File: src/rtl/elevator_pkg.sv
// Shared types for the elevator sequencer: display state codes and floor indexing.
package elevator_pkg;

  localparam int DEFAULT_NUM_FLOORS = 8;

  // Codes are consumed directly by the VGA controller.
  typedef enum logic [1:0] {
    IDLE = 2'b00,
    UP   = 2'b01,
    DOWN = 2'b10,
    DOOR = 2'b11
  } sim_state_t;

  typedef logic [$clog2(DEFAULT_NUM_FLOORS)-1:0] floor_idx_t;

endpackage

File: src/rtl/btn_sync_edge.sv
// Two-flop synchronizer plus rising-edge pulse for a vector of raw button levels.
// A rising input produces a one-clk pulse two edges later.
module btn_sync_edge #(
  parameter int WIDTH = 8
) (
  input  logic             clk,
  input  logic             rst,
  input  logic [WIDTH-1:0] din,
  output logic [WIDTH-1:0] pulse
);

  logic [WIDTH-1:0] sync1;
  logic [WIDTH-1:0] sync2;
  logic [WIDTH-1:0] prev;

  always_ff @(posedge clk or posedge rst) begin
    if (rst) begin
      sync1 <= '0;
      sync2 <= '0;
      prev  <= '0;
    end else begin
      sync1 <= din;
      sync2 <= sync1;
      prev  <= sync2;
    end
  end

  assign pulse = sync2 & ~prev;

endmodule

File: src/rtl/elevator_sequencer.sv
// Elevator car sequencer: collects floor calls and drives the car through IDLE/UP/DOWN/DOOR.
// Optional door_hold input is enabled by defining ELEV_DOOR_HOLD_EN.
module elevator_sequencer
  import elevator_pkg::*;
#(
  parameter int NUM_FLOORS = DEFAULT_NUM_FLOORS,
  parameter int MOVE_TICKS = 16,
  parameter int DOOR_TICKS = 32
) (
  input  logic                          clk,
  input  logic                          rst,
  input  logic                          tick,
`ifdef ELEV_DOOR_HOLD_EN
  input  logic                          door_hold,
`endif
  input  logic [NUM_FLOORS-1:0]         req_btn,
  output logic [NUM_FLOORS-1:0]         destination,
  output logic [1:0]                    sim_state,
  output logic [$clog2(NUM_FLOORS)-1:0] current_floor,
  output logic                          door_open
);

  localparam int FLOOR_W = $clog2(NUM_FLOORS);
  localparam int MOVE_W  = $clog2(MOVE_TICKS + 1);
  localparam int DOOR_W  = $clog2(DOOR_TICKS + 1);

  localparam logic [1:0] S_IDLE = 2'(IDLE);
  localparam logic [1:0] S_UP   = 2'(UP);
  localparam logic [1:0] S_DOWN = 2'(DOWN);
  localparam logic [1:0] S_DOOR = 2'(DOOR);

  localparam logic [MOVE_W-1:0] MOVE_LAST = MOVE_W'(MOVE_TICKS - 1);
  localparam logic [DOOR_W-1:0] DOOR_LAST = DOOR_W'(DOOR_TICKS - 1);

  logic [1:0]            state, state_n;
  logic [FLOOR_W-1:0]    floor_q, floor_n, next_floor;
  logic [MOVE_W-1:0]     move_cnt, move_n;
  logic [DOOR_W-1:0]     door_cnt, door_n;
  logic                  dir_up, dir_n;
  logic [NUM_FLOORS-1:0] dest, dest_n;
  logic [NUM_FLOORS-1:0] press, set_mask, clr_mask, pend;
  logic                  door_restart, door_freeze;

  function automatic logic any_above(input logic [NUM_FLOORS-1:0] m, input logic [FLOOR_W-1:0] f);
    any_above = 1'b0;
    for (int i = 0; i < NUM_FLOORS; i++)
      if (m[i] && (i > int'(f))) any_above = 1'b1;
  endfunction

  function automatic logic any_below(input logic [NUM_FLOORS-1:0] m, input logic [FLOOR_W-1:0] f);
    any_below = 1'b0;
    for (int i = 0; i < NUM_FLOORS; i++)
      if (m[i] && (i < int'(f))) any_below = 1'b1;
  endfunction

  btn_sync_edge #(.WIDTH(NUM_FLOORS)) u_btn_sync_edge (
    .clk   (clk),
    .rst   (rst),
    .din   (req_btn),
    .pulse (press)
  );

  // A call for the floor whose door is open only re-opens the door.
  always_comb begin
    set_mask = press;
    if (state == S_DOOR) set_mask[floor_q] = 1'b0;
  end

  assign pend         = dest | set_mask;
  assign door_restart = (state == S_DOOR) && press[floor_q];
`ifdef ELEV_DOOR_HOLD_EN
  assign door_freeze  = door_restart || door_hold;
`else
  assign door_freeze  = door_restart;
`endif
  assign next_floor   = (state == S_DOWN) ? floor_q - FLOOR_W'(1) : floor_q + FLOOR_W'(1);

  always_comb begin
    state_n  = state;
    floor_n  = floor_q;
    move_n   = move_cnt;
    door_n   = door_cnt;
    dir_n    = dir_up;
    clr_mask = '0;
    case (state)
      S_IDLE: begin
        if (dest[floor_q]) begin
          state_n           = S_DOOR;
          door_n            = '0;
          clr_mask[floor_q] = 1'b1;
        end else if (any_above(dest, floor_q)) begin
          state_n = S_UP;
          move_n  = '0;
          dir_n   = 1'b1;
        end else if (any_below(dest, floor_q)) begin
          state_n = S_DOWN;
          move_n  = '0;
          dir_n   = 1'b0;
        end
      end
      S_UP, S_DOWN: begin
        if (tick) begin
          if (move_cnt == MOVE_LAST) begin
            move_n  = '0;
            floor_n = next_floor;
            if (pend[next_floor]) begin
              state_n              = S_DOOR;
              door_n               = '0;
              clr_mask[next_floor] = 1'b1;
            end else if ((state == S_UP) && any_above(pend, next_floor)) begin
              state_n = S_UP;
            end else if ((state == S_DOWN) && any_below(pend, next_floor)) begin
              state_n = S_DOWN;
            end else if (any_above(pend, next_floor)) begin
              state_n = S_UP;
              dir_n   = 1'b1;
            end else if (any_below(pend, next_floor)) begin
              state_n = S_DOWN;
              dir_n   = 1'b0;
            end else begin
              state_n = S_IDLE;
            end
          end else begin
            move_n = move_cnt + MOVE_W'(1);
          end
        end
      end
      default: begin
        if (door_freeze) begin
          door_n = '0;
        end else if (tick) begin
          if (door_cnt == DOOR_LAST) begin
            door_n = '0;
            move_n = '0;
            // Keep sweeping in the last travel direction before reversing.
            if (dir_up && any_above(pend, floor_q)) begin
              state_n = S_UP;
            end else if (!dir_up && any_below(pend, floor_q)) begin
              state_n = S_DOWN;
            end else if (any_above(pend, floor_q)) begin
              state_n = S_UP;
              dir_n   = 1'b1;
            end else if (any_below(pend, floor_q)) begin
              state_n = S_DOWN;
              dir_n   = 1'b0;
            end else begin
              state_n = S_IDLE;
            end
          end else begin
            door_n = door_cnt + DOOR_W'(1);
          end
        end
      end
    endcase
  end

  // Clear wins over a same-edge set so an arrival-edge press is still serviced.
  assign dest_n = (dest | set_mask) & ~clr_mask;

  always_ff @(posedge clk or posedge rst) begin
    if (rst) begin
      state    <= S_IDLE;
      floor_q  <= '0;
      move_cnt <= '0;
      door_cnt <= '0;
      dir_up   <= 1'b1;
      dest     <= '0;
    end else begin
      state    <= state_n;
      floor_q  <= floor_n;
      move_cnt <= move_n;
      door_cnt <= door_n;
      dir_up   <= dir_n;
      dest     <= dest_n;
    end
  end

  assign destination   = dest;
  assign sim_state     = state;
  assign current_floor = floor_q;
  assign door_open     = (state == S_DOOR);

endmodule

File: config.mk
export PLATFORM = asap7
export DESIGN_NAME = elevator_sequencer
export DESIGN_NICKNAME = d
export VERILOG_FILES = /design/src/rtl/elevator_pkg.sv /design/src/rtl/btn_sync_edge.sv /design/src/rtl/elevator_sequencer.sv
export SDC_FILE = /design/constraint.sdc
export NUM_CORES = 1
export LEC_CHECK = 0
export ABC_AREA = 1
export BUFFER_PORTS_ARGS = -buffer_cell BUFx2_ASAP7_75t_R
export CAP_MARGIN = 20
export CORE_MARGIN = 1
export CORE_UTILIZATION = 35
export CORNER = TC
export CTS_BUF_LIST = BUFx16f_ASAP7_75t_R
export CTS_CLUSTER_DIAMETER = 20
export CTS_CLUSTER_SIZE = 10
export DETAILED_ROUTE_END_ITERATION = 10
export HOLD_SLACK_MARGIN = 3.0
export PLACE_DENSITY_LB_ADDON = 0.1
export SETUP_SLACK_MARGIN = 10.0
export SYNTH_ARGS = -nofsm -noshare
export SYNTH_HDL_FRONTEND = slang
export SYNTH_SLANG_ARGS = --single-unit
File: constraint.sdc
# times in ps, capacitances in fF
create_clock -name clk -period 740 [get_ports clk]
set_input_delay 37 -clock clk [delete_from_list [all_inputs] [get_ports clk]]
set_output_delay 37 -clock clk [all_outputs]
set_load 0.5 [all_outputs]
---- Word-level counts from Yosys, hierarchy flattened ----
Index checks and enable logic that the tools add are counted.
Widths: inputs -> output; s select.
storage, ports and cells
  register bits ........................... 49
  input bits .............................. 11
  output and inout bits ................... 14
  logic and storage cells ................. 293
operators by class
  $add $sub $neg .......................... 4
  $lt $le $gt $ge ......................... 32
  eq/ne operators ......................... 19
  multiplexer cells ....................... 161
  bitwise operators ....................... 7
  reductions and logical operators ........ 61
operators by type and width
  cell                 count
  $mux 1               113
  $logic_and 1x1->1    49
  $mux 6               7
  $mux 5               8
  $mux 8               5
  $mux 2               17
  $and 8x8->8          3
  $gt 3x3->1 const A   8
  $not 8->8            3
  $lt 3x3->1 const A   6
  $ne 2x2->1 const B   8
  $pmux 8 s2           1
  $reduce_and 14->1    1
  $gt 2x3->1 const A   4
  $lt 1x3->1 const A   4
  $lt 2x3->1 const A   4
  $pmux 6 s2           1
  $reduce_and 6->1     2
  $pmux 5 s2           1
  $bmux 1 s3           3
  $ne 3x1->1 const B   3
  $lt 3x4->1 const B   2
  $or 8x8->8           1
  $add 6x1->6 const B  1
  other kinds (23)     29

---- Longest topological paths before layout ----
Gate-level depths: netlist of the first run.
  word-level depth ........................ 48
  depth in mapped cells ................... 16
  depth with buffers taken out ............ 15

---- Modules after synthesis ----
Synthesis of the first run repeated with hierarchy kept, for this count alone.
unflattened totals
  cell total of the unflattened synthesis .. 447
  area total of the unflattened synthesis .. 58.597 µm²
modules (own cells, without submodules)
  module              times used  cells an instance  area each (µm²)  sequential area each (µm²)
  elevator_sequencer  1           389                46.831           9.477
  btn_sync_edge       1           58                 11.766           9.098

---- Least setup slack after synthesis of the first run ----
No wires, ideal clock.
  path kind ............................... register -> register
  from .................................... register floor_q[0] (netlist: current_floor[0])
  to ...................................... register door_cnt[1]
  setup time .............................. 18.8 ps
  arrival time ............................ 366.9 ps
  data required time ...................... 721.2 ps
  path slack .............................. 354.4 ps
  stages on the path, launching flop included .. 15
  path buffers ............................ 1
  period minus slack after synthesis ...... 385.6 ps
  cell sequence ........................... DFFASRHQNx1 > BUFx6f > NOR2x2 > INVx2 > NOR2x1 > OAI21x1 > INVx2 > NOR2x2 > OAI21x1 > NAND2x1 > NAND2x1 > AOI21x1 > NAND2x2 > NOR2x1 > AO21x2
on the way
  longest elaborated chain between the ends .. 12
  elaborated cells on any way between the ends .. 25
  classes of those cells .................. 2 x add/sub; 2 x order compare; 2 x eq/ne; 12 x mux; 3 x bitwise; 4 x reduce/logical
ends and longest elaborated chain
  element                                                         line                       text
  start, declared                                                 elevator_sequencer.sv:36   logic [FLOOR_W-1:0] floor_q, floor_n, next_floor;
  start signal, assigned                                          elevator_sequencer.sv:170  floor_q <= floor_n;
  $lt 3x4->1 (implied by the code) or $ge 3x1->1 (tied branches)  elevator_sequencer.sv:66   if (state == S_DOOR) set_mask[floor_q] = 1'b0;
  $logic_and 1x1->1 (implied by the code)                         elevator_sequencer.sv:66
  $mux 1 (implied by the code)                                    elevator_sequencer.sv:66
  $demux 1 s3                                                     elevator_sequencer.sv:66
  $not 8->8 (no source line)                                      n/a
  $and 8x8->8 (no source line)                                    n/a
  $mux 8                                                          elevator_sequencer.sv:66
  $or 8x8->8                                                      elevator_sequencer.sv:69   assign pend = dest | set_mask;
  $bmux 1 s3                                                      elevator_sequencer.sv:106  if (pend[next_floor]) begin
  $mux 1 (implied by the code)                                    elevator_sequencer.sv:106
  $ne 2x2->1 (no source line)                                     n/a
  $reduce_and 5->1 (no source line)                               n/a
  end signal, assigned                                            elevator_sequencer.sv:172  door_cnt <= door_n;
  end, declared                                                   elevator_sequencer.sv:38   logic [DOOR_W-1:0] door_cnt, door_n;
Parallel ways exist; a longest one is shown, timed or not. The select of a mux whose other input is x is not followed.
A chain may end at the register's enable or synchronous reset.

---- Worst setup path in the final report of the first run ----
  from .................................... register floor_q[1] (netlist: current_floor[1])
  to ...................................... register door_cnt[1]
Same word-level chain as after synthesis.

==> results of run 1 <==
-- sequential cells by signal (all words and copies together) (netlist names) --
name	cells
destination	8
u_btn_sync_edge.sync1	8
current_floor	3
door_cnt	6
sim_state	2
dir_up	1
u_btn_sync_edge.sync2	8
u_btn_sync_edge.prev	8
move_cnt	5
-- worst register-to-register path: stages, from the launching register on --
cell and delay [ps]:
DFFASRHQNx1 126, NOR2x2 68, INVx2 32, NOR2x1 16
OAI21x1 29, INVx2 19, NOR2x2 32, OAI21x1 28
NAND2x1 23, NAND2x1 13, AOI21x1 44, NAND2x2 25
NOR2x1 14, AO21x2 18
-- per-stage QoR --
stage | setup WS, ps | std cells | hold WS (ps)
floorplan | 354 | 485 | 26.6
global route | 215 | 610 | 9.36
finish | 236 | 610 | 12.1
global placement | 254 | 594 | 42.4
detailed placement | 243 | 594 | 42.5
CTS | 240 | 610 | 9.94
-- repair_timing --
action | 4_1_cts | 5_1_grt
hold endpoints to repair | 8 | 0
hold buffers | 8 | 0
resized for setup | 0 | 0
setup buffers | 0 | 0
-- report_power, final --
| group | leakage (nW) | internal, mW | total (mW) | switching, mW |
|---|---|---|---|---|
| Sequential | 8.65 | 0.0753 | 0.0861 | 0.0108 |
| Combinational | 37.9 | 0.0408 | 0.123 | 0.0820 |
| Clock | 3.02 | 0.0499 | 0.0860 | 0.0360 |
| Total | 49.6 | 0.166 | 0.295 | 0.129 |
-- per-layer routing --
metal | GRT usage [%] | up-vias | part of all wire, %
M3 | 14.6 | 170 | 50
M5 | 1.91 | 0 | 2.6
M4 | 2.00 | 28 | 6.4
M2 | 16.8 | 2236 | 41
M7 | 0 | - | 0
M6 | 0 | 0 | 0
M1 | - | 1511 | -
-- logic make-up after synthesis --
kind of cell	count (synthesis)	synth area share (%)
other	1	0.0786
buffers and inverters	91	9.11
DFF	49	33.4
and+or+nand+nor	173	31.0
AOI/OAI and AO/OA	118	25.1
xor gates and xnor gates	5	1.44
-- Yosys cell counts, drive strengths merged, types with 4 or more instances --
master	n
OA21	6
AOI221	4
AND3	10
AOI22	6
OAI22	6
XOR2	5
NAND3	17
BUF	10
AO21	17
DFFASRHQN	49
OAI21	44
NAND2	69
AOI21	30
INV	81
NOR3	4
NOR2	51
AND2	18
-- how the worst max path moves through the flow --
| stage | from | end | slack [ps] | depth (start not counted) |
|---|---|---|---|---|
| after floorplan | current_floor[0] | door_cnt[1] | 354 | 14 |
| after global placement | current_floor[1] | door_cnt[1] | 254 | 13 |
| after detailed placement | current_floor[1] | door_cnt[1] | 243 | 13 |
| after CTS | current_floor[1] | door_cnt[1] | 240 | 13 |
| after global routing | current_floor[1] | door_cnt[1] | 215 | 13 |
| final | current_floor[1] | door_cnt[1] | 236 | 13 |
-- final cells by class --
cell class / count / area [um^2] / area share, %
Multi-Input combinational cell: 296 / 32.0 / 50.1
Sequential cell: 49 / 18.6 / 29.1
Tap cell: 92 / 2.68 / 4.20
Tie cell: 49 / 2.14 / 3.36
Clock buffer: 5 / 1.60 / 2.51
Inverter: 81 / 3.73 / 5.85
Clock inverter: 3 / 0.525 / 0.822
Timing Repair Buffer: 35 / 2.60 / 4.06
==> flow_summary.json, run 1 <==
{
  "status": "completed",
  "layout_min_cycle_time_ps": 504,
  "die-area_um2": 214,
  "slowest_delay_ps": 126,
  "ys.flop_type": "DFFASRHQNx1",
  "timing.final.crit_share_pct": 68.1,
  "via_count": 3945,
  "cp-start-kind": "flop",
  "netlist_top_cells_area": "DFFASRHQNx1 (33%), NAND2x1 (10%), OAI21x1 (9.2%), NOR2x1 (7.2%), AOI21x1 (6.3%)",
  "critPathRequiredTime_ps": 764,
  "hp-start": "req_btn[2]",
  "crit_fanout": 14,
  "worstHoldEndpoint": "u_btn_sync_edge.sync1[2]",
  "worstSkewPairLatency_ps": 43,
  "syn_to_final_growth_pct": 14.7,
  "portBuffers": 24,
  "h-tree-depth": 2,
  "first_pass_iters": 3,
  "wl_m4_um": 77,
  "yosysTopAreaCellShare_pct": 33.4,
  "cp_cell_sequence": "NOR2x2 -> INVx2 -> NOR2x1 -> OAI21x1 -> INVx2 -> NOR2x2 -> OAI21x1 -> NAND2x1 -> NAND2x1 -> AOI21x1 -> NAND2x2 -> NOR2x1 -> AO21x2",
  "synthArstFlopShare_pct": 100,
  "pin_count": 25,
  "syn_area_per_cell_um2": 0.127,
  "hold_viol_final": 0,
  "maxSlewHeadroom_pct": 49.6,
  "syn-cell-area_um2": 55.7,
  "die_x_um": 14.6,
  "powerDensity_nw_per_um2": 4620,
  "clockBufferDepth": 2,
  "coreArea_um2": 156,
  "initial_core_util_pct": 35.6,
  "tns_ps": 0,
  "antenna_left": 0,
  "drv_slew": 0,
  "cts.sinks": 49,
  "hold_class": "in2reg",
  "synth.ff_latch_count": 49,
  "grt_pass1_vias": 3597,
  "placed_cell_area_um2": 61.1,
  "yosysWarnings": 1,
  "grt_max_degree": 50,
  "cts-root-buf": "BUFx16f",
  "seq_area_frac_synth_pct": 33.4,
  "arrival_ps": 528,
  "diodes": 0,
  "synth_cells": 437,
  "utilization_pct": 40.9,
  "rows": 46,
  "tritoncts.num_buffers": 5,
  "drt_iter0_drc": 76,
  "nets": 528,
  "cp_num_buf_inv": 2,
  "grt_pass1_wl_um": 1900,
  "layout-drive-gt1-share_pct": 18.1,
  "ir_drop_mv": 1.49,
  "grt_usage_pct": 7.28,
  "max_clock_freq_mhz": 1980,
  "r2r_cells": 13,
  "die_y_um": 14.6,
  "r2r_end": "door_cnt[1]",
  "max_cap_viol_count": 0,
  "post_drt_wl_per_cell_um": 1.99,
  "wl_um": 1210,
  "design_area_um2": 63.8,
  "hpwlAfterDp_um": 944,
  "power_mw": 0.295,
  "r2r_setup_slack_ps": 236,
  "place_congestion": 0.557,
  "clkTransAtPathRegs_ps": 14,
  "cp_top_family": "simple AND/OR/NAND/NOR gates",
  "crit_type": "reg2reg",
  "leakage_nw": 49.6,
  "cts_tree": "done",
  "wl_m3_um": 611,
  "worst_clock_skew_ps": 3.82,
  "r2r-start": "current_floor[1]",
  "mostFrequentLayoutCell": "INVx1",
  "viasPerCell": 6.47,
  "critical-path-slowest-cell": "DFFASRHQNx1",
  "whs_path_depth": 2,
  "final_cell_mix": "INVx1 (72), NAND2x1 (65), DFFASRHQNx1 (49), TIEHIx1 (49), NOR2x1 (46)",
  "tightestPinTransition_ps": 161,
  "rsz0062_at_grt": "no",
  "setup_viol": 0,
  "wirelength_m2_um": 492,
  "ys_types": 33,
  "end_kind": "flop",
  "drcViolationCount": 0,
  "nFillCells": 800,
  "synth_area_leader_cell": "DFFASRHQNx1",
  "gr-total-overflow": 0
}
Note: power is estimated with default switching activity, not from simulation.
==> run 2, diff against run 1 <==
--- a/config.mk
+++ b/config.mk
@@ -5,7 +5,7 @@
 export SDC_FILE = /design/constraint.sdc
 export NUM_CORES = 1
 export LEC_CHECK = 0
-export ABC_AREA = 1
+export ABC_AREA = 0
 export BUFFER_PORTS_ARGS = -buffer_cell BUFx2_ASAP7_75t_R
 export CAP_MARGIN = 20
 export CORE_MARGIN = 1
==> constraint.sdc (replaced) <==
# times in ps, capacitances in fF
create_clock -name clk -period 410 [get_ports clk]
set_input_delay 20.5 -clock clk [delete_from_list [all_inputs] [get_ports clk]]
set_output_delay 20.5 -clock clk [all_outputs]
set_load 0.5 [all_outputs]
==> run 2 against run 1 <==
Critical path depth fell by 4. Final cell count shrank 3.4%. Critical endpoint is now dir_up. Synthesized cell count down 13%. Die area fell by 8.9%. Synthesized area fell by 10%. Maximum frequency up 24%. Flip-flop and latch count is the same. Highest routed layer unchanged. Global-route usage grew 0.55 points.
==> flow_summary.json, run 2 <==
{
  "place_congestion": 0.598,
  "die_x_um": 13.9,
  "seq_area_frac_synth_pct": 37.2,
  "layout_min_cycle_time_ps": 406,
  "final_cell_count_no_fill": 589,
  "m2_usage_pct": 17.7,
  "maxSlewHeadroom_pct": 64.8,
  "timing.final.crit_share_pct": 99.0,
  "worstSkewPairLatency_ps": 43,
  "syn_area_per_cell_um2": 0.132,
  "placed_cell_area_um2": 58.3,
  "critPathLaunch": "sim_state[1]",
  "power_mw": 0.642,
  "yosysTopAreaCellShare_pct": 37.2,
  "wl_m4_um": 107,
  "leakage_nw": 54.4,
  "synth.ff_latch_count": 49,
  "syn_to_final_growth_pct": 24.6,
  "use_m3_pct": 16.2,
  "nets": 513,
  "nFillCells": 744,
  "first_pass_iters": 3,
  "coreArea_um2": 138,
  "r2r-start": "sim_state[1]",
  "grt_max_degree": 35,
  "tns_ps": 0,
  "critPathRequiredTime_ps": 445,
  "gr-total-overflow": 0,
  "tritoncts.num_buffers": 5,
  "synth_commonest_cells": "DFFASRHQNx1 (49), INVx1 (46), OA21x2 (35)",
  "cp-start-kind": "flop",
  "clkTransAtPathRegs_ps": 12,
  "tightestPinTransition_ps": 113,
  "r2r_end": "dir_up",
  "ir_drop_mv": 3.38,
  "hpwlAfterDp_um": 945,
  "endpoint": "dir_up",
  "cts.sinks": 49,
  "syn-cell-area_um2": 49.9,
  "ys.flop_type": "DFFASRHQNx1",
  "end_kind": "flop",
  "utilization_pct": 45.1,
  "ys_types": 40,
  "cts-root-buf": "BUFx16f",
  "hold_ws_ps": 10.2,
  "r2r_setup_slack_ps": 4,
  "die-area_um2": 194,
  "max_cap_viol_count": 0,
  "diodes": 0,
  "max_clock_freq_mhz": 2460,
  "portBuffers": 24,
  "wl_um": 1230,
  "busiest_layer": "M2",
  "grt_pass1_vias": 3671,
  "crit_type": "reg2reg",
  "powerDensity_nw_per_um2": 10300,
  "die_y_um": 13.9,
  "wl_m3_um": 631,
  "layout-drive-gt1-share_pct": 38.2,
  "setup_viol": 0,
  "viasPerCell": 6.97,
  "rows": 43,
  "r2r_cells": 9,
  "synth_cells": 379,
  "via_count": 4108,
  "worst_slack_ps": 3.94,
  "design_area_um2": 62.2,
  "dpl_worst_slack_ps": -0.614,
  "crit_fanout": 5,
  "grt_usage_pct": 7.83,
  "drcViolationCount": 0,
  "use_m4_pct": 2.65,
  "final_cell_mix": "DFFASRHQNx1 (49), TIEHIx1 (49), INVx1 (44)",
  "yosysMostFrequentCell": "DFFASRHQNx1",
  "synthArstFlopShare_pct": 100,
  "grt_pass1_wl_um": 1910,
  "yosysWarnings": 1,
  "cts_tree": "done",
  "rsz0062_at_grt": "yes",
  "h-tree-depth": 2,
  "antenna_left": 0,
  "hold_viol_final": 0,
  "drv_slew": 0,
  "wirelength_m2_um": 471,
  "worst_clock_skew_ps": 4.03,
  "post_drt_wl_per_cell_um": 2.09,
  "pin_count": 25,
  "status": "completed",
  "synth_area_leader_cell": "DFFASRHQNx1",
  "initial_core_util_pct": 36.2,
  "dpl.cell_count": 557,
  "netlist_top_cells_area": "DFFASRHQNx1 (37%), OA21x2 (7.2%), NAND2x1 (5.1%), INVx1 (4.0%), AO21x1 (3.7%)",
  "drt_iter0_drc": 106,
  "hold_class": "in2async",
  "clockBufferDepth": 2,
  "arrival_ps": 441
}
-- run 2: kinds of logic after synthesis --
kind of cell	after synthesis	synth area share, %
AND/OR/NAND/NOR	136	25.3
AO/OA/AOI/OAI	121	28.4
buffers and inverters	68	7.85
flip-flops	49	37.2
adder cells (fa/ha/maj)	3	0.788
XOR/XNOR	1	0.321
other	1	0.0876
-- run 2: critical path: stages (launching register included) --
cell and delay, ps:
DFFASRHQNx1 79, OR2x6 42, OR5x1 47, AO32x1 34
AND2x2 21, OR4x1 51, AO22x2 36, OR4x1 39
AO211x2 24, AO22x2 25
-- run 2: what timing repair did --
item | in CTS | in global routing
hold buffers | 17 | 0
setup buffers | 7 | 0
endpoints found under the hold margin | 22 | 0
endpoints found under the setup margin | 11 | 15
pin swaps | 1 | 10
resized for setup | 2 | 3
-- run 2: cell type report --
| class | count | area (um^2) | area share (%) |
|---|---|---|---|
| clock buffer | 5 | 1.60 | 2.58 |
| clock inverter | 3 | 0.262 | 0.422 |
| inverter | 48 | 2.17 | 3.49 |
| multi-input combinational | 261 | 27.4 | 44.1 |
| sequential | 49 | 18.6 | 29.9 |
| tap | 86 | 2.51 | 4.03 |
| tie | 49 | 2.14 | 3.45 |
| timing repair buffer | 88 | 7.51 | 12.1 |
-- run 2: worst min path at each step --
stage	start	end
floorplan	req_btn[0]	u_btn_sync_edge.sync1[0]
global placement	req_btn[0]	u_btn_sync_edge.sync1[0]
detailed placement	req_btn[1]	u_btn_sync_edge.sync1[1]
CTS	rst	door_cnt[3]
global route	rst	door_cnt[3]
finish	rst	door_cnt[3]
-- run 2: per-layer routing --
| metal | vias up | part of all wire [%] |
|---|---|---|
| M7 | - | 0 |
| M6 | 0 | 0 |
| M5 | 0 | 1.7 |
| M4 | 21 | 8.7 |
| M3 | 234 | 51 |
| M2 | 2305 | 38 |
| M1 | 1548 | - |
-- run 2: where the power goes --
part,switching [mW],internal [mW]
combinational,0.178,0.154
sequential,0.0214,0.143
clock,0.0585,0.0880
total,0.258,0.385
